### config.mk
export PLATFORM = asap7
export DESIGN_NAME = bloco_defuzzificador
export DESIGN_NICKNAME = d
export VERILOG_FILES = /design/src/rtl/bloco_defuzzificador.sv
export SDC_FILE = /design/constraint.sdc
export NUM_CORES = 1
export LEC_CHECK = 0
export BUFFER_PORTS_ARGS = -buffer_cell BUFx2_ASAP7_75t_R
export CAP_MARGIN = 20
export CORE_UTILIZATION = 34
export CORNER = TC
export CTS_CLUSTER_DIAMETER = 25
export CTS_CLUSTER_SIZE = 40
export DETAILED_ROUTE_END_ITERATION = 16
export GPL_ROUTABILITY_DRIVEN = 0
export HOLD_SLACK_MARGIN = 6.0
export PLACE_DENSITY_LB_ADDON = 0.15
export SYNTH_ARGS = -nofsm -noshare
export SYNTH_HDL_FRONTEND = slang
export SYNTH_SLANG_ARGS = --single-unit
### constraint.sdc
# times in ps, capacitances in fF
create_clock -name clk -period 2800 [get_ports clk]
set_input_delay 140 -clock clk [delete_from_list [all_inputs] [get_ports clk]]
set_output_delay 140 -clock clk [all_outputs]
set_load 10 [all_outputs]
### src/rtl/bloco_defuzzificador.sv
// rtl/bloco_defuzzificador.sv - serial Nie-Tan type-reduction defuzzifier; optional round-half-up via DEFUZ_ROUND_EN
module bloco_defuzzificador #(
    parameter int                   N_RULES = 9,
    parameter int                   W       = 8,
    parameter logic [N_RULES*W-1:0] C_VEC   = {8'd255, 8'd224, 8'd192, 8'd160, 8'd128,
                                               8'd96, 8'd64, 8'd32, 8'd0},
    parameter logic [W-1:0]         DEF_OUT = 8'd128,
    parameter int                   NUM_W   = 21
) (
    input  logic                   clk,
    input  logic                   RESET,
    input  logic                   EN_SCLK,
    input  logic                   START,
    input  logic [N_RULES*W-1:0]   FOU_UP_BUS,
    input  logic [N_RULES*W-1:0]   FOU_LOW_BUS,
    output logic [W-1:0]           Saida,
    output logic                   VALID,
    output logic                   BUSY,
    output logic                   ZERO_W
);

    localparam int IDX_W  = $clog2(N_RULES);
    localparam int DEN_W  = W + 1 + IDX_W;
    localparam int REM_W  = W + 5;
    localparam int PROD_W = 2 * W + 1;
    localparam int CNT_W  = $clog2((NUM_W > N_RULES) ? NUM_W : N_RULES);

    typedef enum logic [1:0] {S_IDLE, S_ACC, S_DIV, S_DONE} state_t;

    state_t                 state_q, state_d;
    logic [CNT_W-1:0]       cnt_q, cnt_d;
    logic [N_RULES*W-1:0]   up_q, up_d, low_q, low_d;
    logic [NUM_W-1:0]       num_q, num_d;
    logic [DEN_W-1:0]       den_q, den_d;
    logic [REM_W-1:0]       rem_q, rem_d;
    logic [W-1:0]           saida_q, saida_d;
    logic                   valid_q, valid_d;
    logic                   zero_q, zero_d;

    // Datapath temporaries
    int                     idx;
    logic [W-1:0]           fu, fl, cen;
    logic [W:0]             s;
    logic [PROD_W-1:0]      prod;
    logic [NUM_W-1:0]       num_acc;
    logic [DEN_W-1:0]       den_acc;
    logic [REM_W:0]         trial;
    logic                   qbit;

    // Next-state and datapath: latch, accumulate one rule per cycle, divide one bit per cycle, publish
    always_comb begin
        state_d = state_q;
        cnt_d   = cnt_q;
        up_d    = up_q;
        low_d   = low_q;
        num_d   = num_q;
        den_d   = den_q;
        rem_d   = rem_q;
        saida_d = saida_q;
        zero_d  = zero_q;
        valid_d = 1'b0;

        idx     = int'(cnt_q);
        fu      = up_q[idx*W +: W];
        fl      = low_q[idx*W +: W];
        cen     = C_VEC[idx*W +: W];
        s       = {1'b0, fu} + {1'b0, fl};
        prod    = PROD_W'(cen) * PROD_W'(s);
        num_acc = num_q + NUM_W'(prod);
        den_acc = den_q + DEN_W'(s);
        trial   = {rem_q, num_q[NUM_W-1]};
        qbit    = (trial >= (REM_W+1)'(den_q));

        case (state_q)
            S_IDLE: begin
                if (START) begin
                    up_d    = FOU_UP_BUS;
                    low_d   = FOU_LOW_BUS;
                    num_d   = '0;
                    den_d   = '0;
                    cnt_d   = '0;
                    state_d = S_ACC;
                end
            end
            S_ACC: begin
                num_d = num_acc;
                den_d = den_acc;
                cnt_d = cnt_q + 1'b1;
                if (cnt_q == CNT_W'(N_RULES - 1)) begin
`ifdef DEFUZ_ROUND_EN
                    // Bias by half the divisor so the truncating divider rounds half-up
                    num_d = num_acc + NUM_W'(den_acc >> 1);
`endif
                    cnt_d   = '0;
                    rem_d   = '0;
                    state_d = S_DIV;
                end
            end
            S_DIV: begin
                // Dividend bits shift out of num's MSB while quotient bits shift into its LSB
                if (qbit) begin
                    rem_d = trial[REM_W-1:0] - REM_W'(den_q);
                end else begin
                    rem_d = trial[REM_W-1:0];
                end
                num_d = {num_q[NUM_W-2:0], qbit};
                cnt_d = cnt_q + 1'b1;
                if (cnt_q == CNT_W'(NUM_W - 1)) begin
                    state_d = S_DONE;
                end
            end
            S_DONE: begin
                valid_d = 1'b1;
                if (den_q == '0) begin
                    saida_d = DEF_OUT;
                    zero_d  = 1'b1;
                end else begin
                    saida_d = (|num_q[NUM_W-1:W]) ? {W{1'b1}} : num_q[W-1:0];
                    zero_d  = 1'b0;
                end
                state_d = S_IDLE;
            end
            default: state_d = S_IDLE;
        endcase
    end

    // State register; everything holds while the clock enable is low
    always_ff @(posedge clk or negedge RESET) begin
        if (!RESET) begin
            state_q <= S_IDLE;
            cnt_q   <= '0;
            up_q    <= '0;
            low_q   <= '0;
            num_q   <= '0;
            den_q   <= '0;
            rem_q   <= '0;
            saida_q <= '0;
            valid_q <= 1'b0;
            zero_q  <= 1'b0;
        end else if (EN_SCLK) begin
            state_q <= state_d;
            cnt_q   <= cnt_d;
            up_q    <= up_d;
            low_q   <= low_d;
            num_q   <= num_d;
            den_q   <= den_d;
            rem_q   <= rem_d;
            saida_q <= saida_d;
            valid_q <= valid_d;
            zero_q  <= zero_d;
        end
    end

    assign Saida  = saida_q;
    assign VALID  = valid_q;
    assign ZERO_W = zero_q;
    assign BUSY   = (state_q != S_IDLE);

endmodule

==> impl_metrics.csv, run 1 <==
group,metric,value,unit
synth,yosysTopAreaCell,"DFFASRHQNx1",
worst_setup_path,cp_num_buf_inv,4,
sta,fin_crit_sh,47.4,%
clock_network,clkSinkCount,208,
sta,fmax,0.753,GHz
clock_network,h-tree-depth,1,
synth,syn_area,225,sq um
detailed_routing,dr.pass1.iters,4,
synth,seq_area_frac_synth,35.1,%
detailed_routing,antenna_left,0,
sta,period_needed,1327,ps
clock_network,clockBufferDepth,3,
cells_and_area,drive_above_1_share,32.0,%
worst_setup_path,start_kind,"flop",
synth,yosys_warnings,1,
cells_and_area,layout_commonest_cell,"AO21x1",
cells_and_area,layout.cells.non_filler,2209,
grt,grt_pass1_wl,8350,um
placement,placed_cells,2197,
clock_network,cts_resized,0,
sta,hold_viol_final,0,
synth,yosys.area_share.simple,19.6,%
worst_setup_path,cpPeakStageDelay,154,ps
sta,drv_slew,0,
worst_setup_path,path_common_cell,"OA211x2",
clock_network,cts_tree,"built",
floorplan,core,651,sq um
detailed_routing,wl,5490,um
worst_setup_path,cp_max_fo,85,
detailed_routing,wl_m2,2250,um
detailed_routing,wl_m3,2740,um
floorplan,fp.dieW,27.7,um
sta,finalSetupTns,0,ps
detailed_routing,wl_m4,392,um
synth,ys_async_sr_fraction,100,%
cells_and_area,area_growth,10.7,%
floorplan,num_rows,94,
clock_network,post-cts-setup-buffers,0,
sta,setup_viol,0,
sta,worstMarginPinSlew,239,ps
worst_setup_path,required,2861,ps
synth,synth_cell_type_count,47,
synth,synth_fa_ha_area_share,7.00,%
detailed_routing,wl_per_cell,2.49,um
worst_setup_path,crit_start,"cnt_q[0]$_DFFE_PN0P_",
flow_run,cap_violations,0,
min_path,hp-class,"in2async",
cells_and_area,final_cell_mix,"AO21x1, INVx1, DFFASRHQNx1, TIEHIx1, BUFx2",
cells_and_area,n_antenna_cell,0,
grt,grt_max_degree,160,
synth,synth_top_area_share,35.1,%
worst_setup_path,worstPathArrival,1388,ps
synth,ys_top_cells_by_area,"DFFASRHQNx1, AO21x1, AND2x2, XNOR2x2, FAx1",
floorplan,fp.dieH,27.7,um
synth,synth_compound_area_share,23.4,%
worst_setup_path,critical_path.top_delay_family,"compound AO/OA/AOI/OAI gates",
clock_network,clkLatencyLatePin,82,ps
floorplan,die_area,767,sq um
sta,slew_headroom,25.4,%
outcome,status,"completed",
synth,synth_comb_area_leader,"compound AO/OA/AOI/OAI gates",
grt,grt.overflow.total,0,
grt,track_usage,8.51,%
clock_network,cts_root_buffer,"BUFx8",
sta,finClkSkew,8.90,ps
detailed_routing,drt_iter0_markers,494,
synth,synth_xor_area_share,6.94,%
floorplan,io_pins,159,
clock_network,clkTransAtPathRegs,28,ps
worst_setup_path,reg2reg_from,"cnt_q[0]$_DFFE_PN0P_",
detailed_routing,drc_errors,0,
sta,rsz0062_at_grt,"no",
placement,dp_hpwl,4080,um
clock_network,holdBufCountCts,0,
worst_setup_path,critPathSlowestCell,"FAx1",
worst_setup_path,critical_path.endpoint_type,"flop",
synth,synth_seq_cells,208,
detailed_routing,via_count,16000,
clock_network,cts_buffers,9,
detailed_routing,avgViaCountPerCell,7.25,
grt,grt_pass1_vias,14600,
floorplan,initial_utilization,34.5,%
worst_setup_path,worstSetupPathType,"reg2reg",
placement,port_buffers,158,
synth,synth_flop_cell,"DFFASRHQNx1",
cells_and_area,nets,2171,
synth,syn-instance-count,1695,
synth,syn_avg_cell_area,0.132,sq um
## logic make-up (layout without fill, tap and decap cells)
logic type      Yosys count  count (layout)
xor+xnor                 97              97
compound gates          487             487
other cells               1             208
simple gates            488             488
fa+ha+maj                92              92
flops                   208             208
buf+inv                 322             393
## cells in the mapped netlist (all sizes together) (2+ instances only)
master / instances
AO22: 3
AO211: 4
OR4: 11
XNOR2: 76
NAND3: 7
AND3: 48
OAI21: 17
INV: 215
NAND2: 101
NOR2: 103
OA22: 2
AO31: 4
OA222: 3
AO32: 25
AOI221: 9
DFFASRHQN: 208
AO221: 24
AOI21: 17
XOR2: 21
AOI211: 2
AND2: 137
FA: 50
AO21: 230
BUF: 107
OR2: 27
MAJ: 42
AOI22: 5
AO222: 2
AND4: 17
OA211: 71
OAI22: 7
OA21: 60
OR3: 33
NOR3: 2
## sequential cells by signal, summed over array words and instances, names as in the netlist
name,cells
ZERO_W,1
VALID,1
den_q,13
state_q,2
rem_q,13
Saida,8
low_q,72
cnt_q,5
up_q,72
num_q,21
## final cells by class
type / count / area [sq um]
multi-input cells: 1164 / 128
clock inverters: 2 / 0.758
tie cells: 208 / 9.10
inverters: 215 / 9.42
fillers: 3399 / 403
well taps: 236 / 6.88
flip-flops and latches: 208 / 78.8
repair buffers: 167 / 13.0
clock buffers: 9 / 2.45
## layer usage
layer  part of all wire [%]  global-route usage [%]  up-vias
M7                        0                       0        -
M6                        0                       0        0
M5                      2.1                    1.19        2
M4                      7.1                    1.88      112
M3                       50                    17.6      780
M2                       41                    20.7     9192
M1                        -                       -     5920
## per-stage QoR
stage                     cell area, sq um  hold WS (ps)  worst slack, ps  util, %
after floorplan                        234          58.6             1723        -
after global placement                 245          61.4             1514     37.6
after detailed placement               245          61.3             1490     37.6
after CTS                              248          60.7             1485     38.1
after global routing                   248          60.9             1432     38.2
final                                  248          58.3             1473     38.2
## final timing paths
kind | end | slack (ps) | depth (start not counted)
max in group asynchronous | up_q[71]$_DFFE_PN0P_ | 2564 | 2
min in group clk | den_q[2]$_DFFE_PN0P_ | 61 | 1
hold / removal | num_q[15]$_DFFE_PN0P_ | 58 | 1
setup / recovery | num_q[18]$_DFFE_PN0P_ | 1473 | 27
setup reg to reg | num_q[18]$_DFFE_PN0P_ | 1473 | 27
hold reg to reg | den_q[2]$_DFFE_PN0P_ | 61 | 1
Power of run 1 is not shown: default switching activity piles up to over one toggle a cycle in this logic, so the estimate is an artifact.
==> run 2, diff against run 1 <==
Clock period 2800 ps to 1144 ps, I/O delays scaled along.
==> impl_metrics.csv, run 2 (synthesis results as in run 1) <==
group,metric,value,unit
outcome,status,"completed",
min_path,hold_start,"FOU_UP_BUS[31]",
sta,setup_viol,0,
sta,fin_crit_sh,97.6,%
sta,drv_slew,0,
worst_setup_path,worstPathArrival,1173,ps
detailed_routing,drt_iter0_markers,417,
sta,fmax,0.895,GHz
cells_and_area,filler_cell_count,3416,
worst_setup_path,ff2ff_setup_slack,27,ps
min_path,hp-class,"in2reg",
floorplan,initial_utilization,34.5,%
worst_setup_path,critPathSlowestCell,"FAx1",
clock_network,post-cts-setup-buffers,0,
grt,grt_max_degree,107,
worst_setup_path,reg2reg_from,"cnt_q[0]$_DFFE_PN0P_",
sta,finClkSkew,9.88,ps
min_path,hold_end,"up_q[31]$_DFFE_PN0P_",
floorplan,core,651,sq um
cells_and_area,nets,2309,
cells_and_area,n_antenna_cell,0,
grt,grt_pass1_vias,15100,
placement,port_buffers,158,
worst_setup_path,reg2reg_to,"num_q[17]$_DFFE_PN0P_",
sta,setup_ws,27.1,ps
sta,worstMarginPinSlew,290,ps
worst_setup_path,critical_path.endpoint_type,"flop",
sta,finalSetupTns,0,ps
placement,dp_hpwl,4180,um
clock_network,cts_root_buffer,"BUFx8",
clock_network,clkSinkCount,208,
clock_network,clkLatencyLatePin,83,ps
cells_and_area,layout_commonest_cell,"BUFx2",
detailed_routing,wl_m3,2770,um
worst_setup_path,cpPeakStageDelay,93,ps
clock_network,cts_resized,0,
floorplan,die_area,767,sq um
grt,grt_pass1_wl,8470,um
detailed_routing,via_count,16700,
detailed_routing,wl_m4,373,um
min_path,holdPathStages,3,
clock_network,cts_buffers,9,
cells_and_area,biggestRegsByFlops,"low_q (72), up_q (72), num_q (21)",
detailed_routing,avgViaCountPerCell,7.12,
clock_network,clockBufferDepth,3,
detailed_routing,wl_per_cell,2.39,um
clock_network,h-tree-depth,1,
worst_setup_path,start_kind,"flop",
floorplan,num_rows,94,
floorplan,fp.dieH,27.7,um
clock_network,cts_tree,"built",
detailed_routing,drc_errors,0,
worst_setup_path,cp_max_fo,68,
sta,hold_viol_final,0,
worst_setup_path,worstSetupPathType,"reg2reg",
worst_setup_path,rr_worst_depth,29,
floorplan,fp.dieW,27.7,um
sta,rsz0062_at_grt,"no",
detailed_routing,antenna_left,0,
sta,slew_headroom,9.53,%
detailed_routing,wl,5600,um
sta,period_needed,1117,ps
flow_run,cap_violations,0,
cells_and_area,final_cell_mix,"BUFx2, AO21x1, INVx1",
clock_network,clkTransAtPathRegs,36,ps
worst_setup_path,required,1200,ps
cells_and_area,drive_above_1_share,36.4,%
worst_setup_path,crit_start,"cnt_q[0]$_DFFE_PN0P_",
floorplan,io_pins,159,
detailed_routing,wl_m2,2340,um
grt,grt.overflow.total,0,
detailed_routing,dr.pass1.iters,4,
cells_and_area,area_growth,15.1,%
grt,track_usage,8.59,%
placement,place_ws,64.2,ps
[run 2: worst max-delay path by stage]
| stage | depth (start not counted) | slack, ps | to |
|---|---|---|---|
| final | 29 | 27 | num_q[17]$_DFFE_PN0P_ |
| after global routing | 29 | 3 | num_q[17]$_DFFE_PN0P_ |
| after CTS | 27 | 60 | num_q[18]$_DFFE_PN0P_ |
| after detailed placement | 27 | 64 | num_q[18]$_DFFE_PN0P_ |
| after global placement | 28 | 75 | num_q[18]$_DFFE_PN0P_ |
| after floorplan | 31 | 67 | num_q[18]$_DFFE_PN0P_ |
[run 2: metal layers]
layer  vias up  track usage (%)  part of all wire [%]
M7           -                0                     0
M6           0                0                     0
M5           0             1.21                   2.1
M4         108             1.55                   6.7
M3         790             17.7                    49
M2        9609             21.3                    42
M1        6194                -                     -
[run 2: layout make-up]
| type | count | area, sq um | area share (%) |
|---|---|---|---|
| Sequential cell | 208 | 78.8 | 30.5 |
| Tie cell | 208 | 9.10 | 3.52 |
| Multi-Input combinational cell | 1164 | 128 | 49.6 |
| Clock buffer | 9 | 2.45 | 0.948 |
| Tap cell | 236 | 6.88 | 2.66 |
| Timing Repair Buffer | 305 | 23.0 | 8.92 |
| Inverter | 215 | 9.42 | 3.65 |
| Clock inverter | 1 | 0.554 | 0.214 |
[run 2: stage by stage]
stage                     utilization, %  instances  hold WS (ps)  instance area [sq um]
after global routing                39.7       2346          5.97                    258
after CTS                           39.1       2296          6.10                    255
after floorplan                        -       1902          36.0                    234
after detailed placement            37.8       2211          61.2                    246
after global placement              37.8       2211          60.5                    246
final                               39.7       2346          3.71                    258
[run 2: repair_timing]
item                                    4_1_cts  5_1_grt
endpoints found under the setup margin        0        2
hold buffers                                 75       50
endpoints found under the hold margin       142       50
[run 2: worst max-delay path: cells and delay by family (launching register included)]
kind                       cells  cell delay (ps)
DFF                            1               68
buffers and inverters          3               80
AOI/OAI and AO/OA             11              331
and+or+nand+nor                6              177
adders and majority gates      5              249
xor gates and xnor gates       4              148
Power of run 2 is left out for the same reason.
==> run 3, diff against run 2 <==
Clock period 1144 ps to 1380 ps, I/O delays scaled along.
==> impl_metrics.csv, run 3 (synthesis results as in run 1) <==
group,metric,value,unit
floorplan,fp.dieW,27.7,um
outcome,status,"completed",
min_path,hold_start,"FOU_LOW_BUS[22]",
sta,fmax,0.779,GHz
placement,port_buffers,158,
worst_setup_path,path_common_cell,"OA211x2",
detailed_routing,via_count,16500,
worst_setup_path,worstSetupPathType,"reg2reg",
floorplan,die_area,767,sq um
detailed_routing,drc_errors,0,
clock_network,h-tree-depth,1,
cells_and_area,final_cell_mix,"AO21x1, BUFx2, INVx1",
worst_setup_path,ff2ff_setup_slack,96,ps
clock_network,cts_buffers,9,
clock_network,clkSinkCount,208,
detailed_routing,wl_m2,2300,um
worst_setup_path,crit_start,"cnt_q[0]$_DFFE_PN0P_",
sta,setup_viol,0,
detailed_routing,wl_m4,378,um
detailed_routing,drt_iter0_markers,516,
cells_and_area,nets,2242,
grt,grt_pass1_vias,14900,
clock_network,cts_root_buffer,"BUFx8",
detailed_routing,antenna_left,0,
sta,hold_viol_final,0,
worst_setup_path,critical_path.endpoint_type,"flop",
sta,finalSetupTns,0,ps
worst_setup_path,critPathSlowestCell,"FAx1",
sta,rsz0062_at_grt,"no",
min_path,hp-class,"in2reg",
min_path,hold_end,"low_q[22]$_DFFE_PN0P_",
floorplan,initial_utilization,34.5,%
clock_network,clkLatencyLatePin,84,ps
worst_setup_path,worstPathArrival,1346,ps
worst_setup_path,start_kind,"flop",
sta,worstMarginPinSlew,311,ps
floorplan,fp.dieH,27.7,um
worst_setup_path,cp_max_fo,84,
sta,drv_slew,0,
detailed_routing,avgViaCountPerCell,7.22,
cells_and_area,area_growth,13.0,%
cells_and_area,final_util,39.0,%
clock_network,cts_tree,"built",
cells_and_area,drive_above_1_share,34.4,%
cells_and_area,n_antenna_cell,0,
grt,grt.overflow.total,0,
grt,grt_max_degree,159,
worst_setup_path,required,1442,ps
sta,slew_headroom,2.72,%
detailed_routing,wl_per_cell,2.47,um
sta,fin_crit_sh,93.0,%
flow_run,cap_violations,0,
floorplan,core,651,sq um
detailed_routing,wl,5630,um
detailed_routing,wl_m3,2830,um
floorplan,io_pins,159,
placement,dp_hpwl,4210,um
clock_network,clockBufferDepth,3,
floorplan,num_rows,94,
worst_setup_path,reg2reg_to,"num_q[18]$_DFFE_PN0P_",
cells_and_area,layout_commonest_cell,"AO21x1",
worst_setup_path,reg2reg_from,"cnt_q[0]$_DFFE_PN0P_",
cells_and_area,biggestRegsByFlops,"low_q (72), up_q (72), num_q (21)",
grt,grt_pass1_wl,8460,um
sta,finClkSkew,12.1,ps
worst_setup_path,rr_worst_depth,28,
sta,period_needed,1284,ps
clock_network,clkTransAtPathRegs,27,ps
grt,track_usage,8.66,%
min_path,holdPathStages,2,
clock_network,post-cts-setup-buffers,0,
detailed_routing,dr.pass1.iters,4,
worst_setup_path,cpPeakStageDelay,152,ps
## run 3: cell types whose count changed in the layout (fill, tap and decap cells not counted)
cell and delta:
BUFx2 -58, BUFx3 -8, BUFx10 -1, BUFx24 +1, BUFx6f -1, CKINVDCx16 +1
CKINVDCx20 -1, CKINVDCx8 +1
## run 3: worst max path at each step
stage                             to  cells after the start
2_1_floorplan  num_q[18]$_DFFE_PN0P_                     31
3_3_place_gp   num_q[18]$_DFFE_PN0P_                     28
3_5_place_dp   num_q[18]$_DFFE_PN0P_                     28
4_1_cts        num_q[18]$_DFFE_PN0P_                     28
5_1_grt        num_q[18]$_DFFE_PN0P_                     27
6_report       num_q[18]$_DFFE_PN0P_                     28
## run 3: per-layer routing
metal / part of all wire, % / global-route usage, % / vias to the layer above
M7: 0 / 0 / -
M4: 6.7 / 1.39 / 111
M3: 50 / 18.1 / 803
M6: 0 / 0 / 0
M5: 2.2 / 1.34 / 2
M1: - / - / 6061
M2: 41 / 21.2 / 9490
## run 3: worst max-delay path, delay by kind of cell (launching register included)
kind | cells | cell delay (ps)
AOI/OAI and AO/OA | 8 | 255
adders and majority gates | 4 | 312
buffers and inverters | 4 | 137
DFF | 1 | 68
and+or+nand+nor | 12 | 426
## run 3: metrics by stage
stage          instances  hold slack [ps]  setup WS, ps  area (sq um)
6_report            2280             10.3          96.0           254
2_1_floorplan       1902             47.8           303           234
5_1_grt             2280             6.05          58.5           254
3_3_place_gp        2201             61.0           174           245
3_5_place_dp        2201             62.2           153           245
4_1_cts             2277             6.17           150           253
## run 3: layout make-up
class | instances | area [sq um]
Inverter | 215 | 9.42
Sequential cell | 208 | 78.8
Multi-Input combinational cell | 1164 | 128
Clock buffer | 9 | 2.45
Tap cell | 236 | 6.88
Timing Repair Buffer | 238 | 18.2
Tie cell | 208 | 9.10
Clock inverter | 2 | 0.758
Fill cell | 3313 | 397
## run 3: what timing repair did
| action | 4_1_cts | 5_1_grt |
|---|---|---|
| hold buffers | 65 | 2 |
| resized for setup | 0 | 0 |
| endpoints found under the hold margin | 118 | 5 |
Power of run 3 is left out for the same reason.
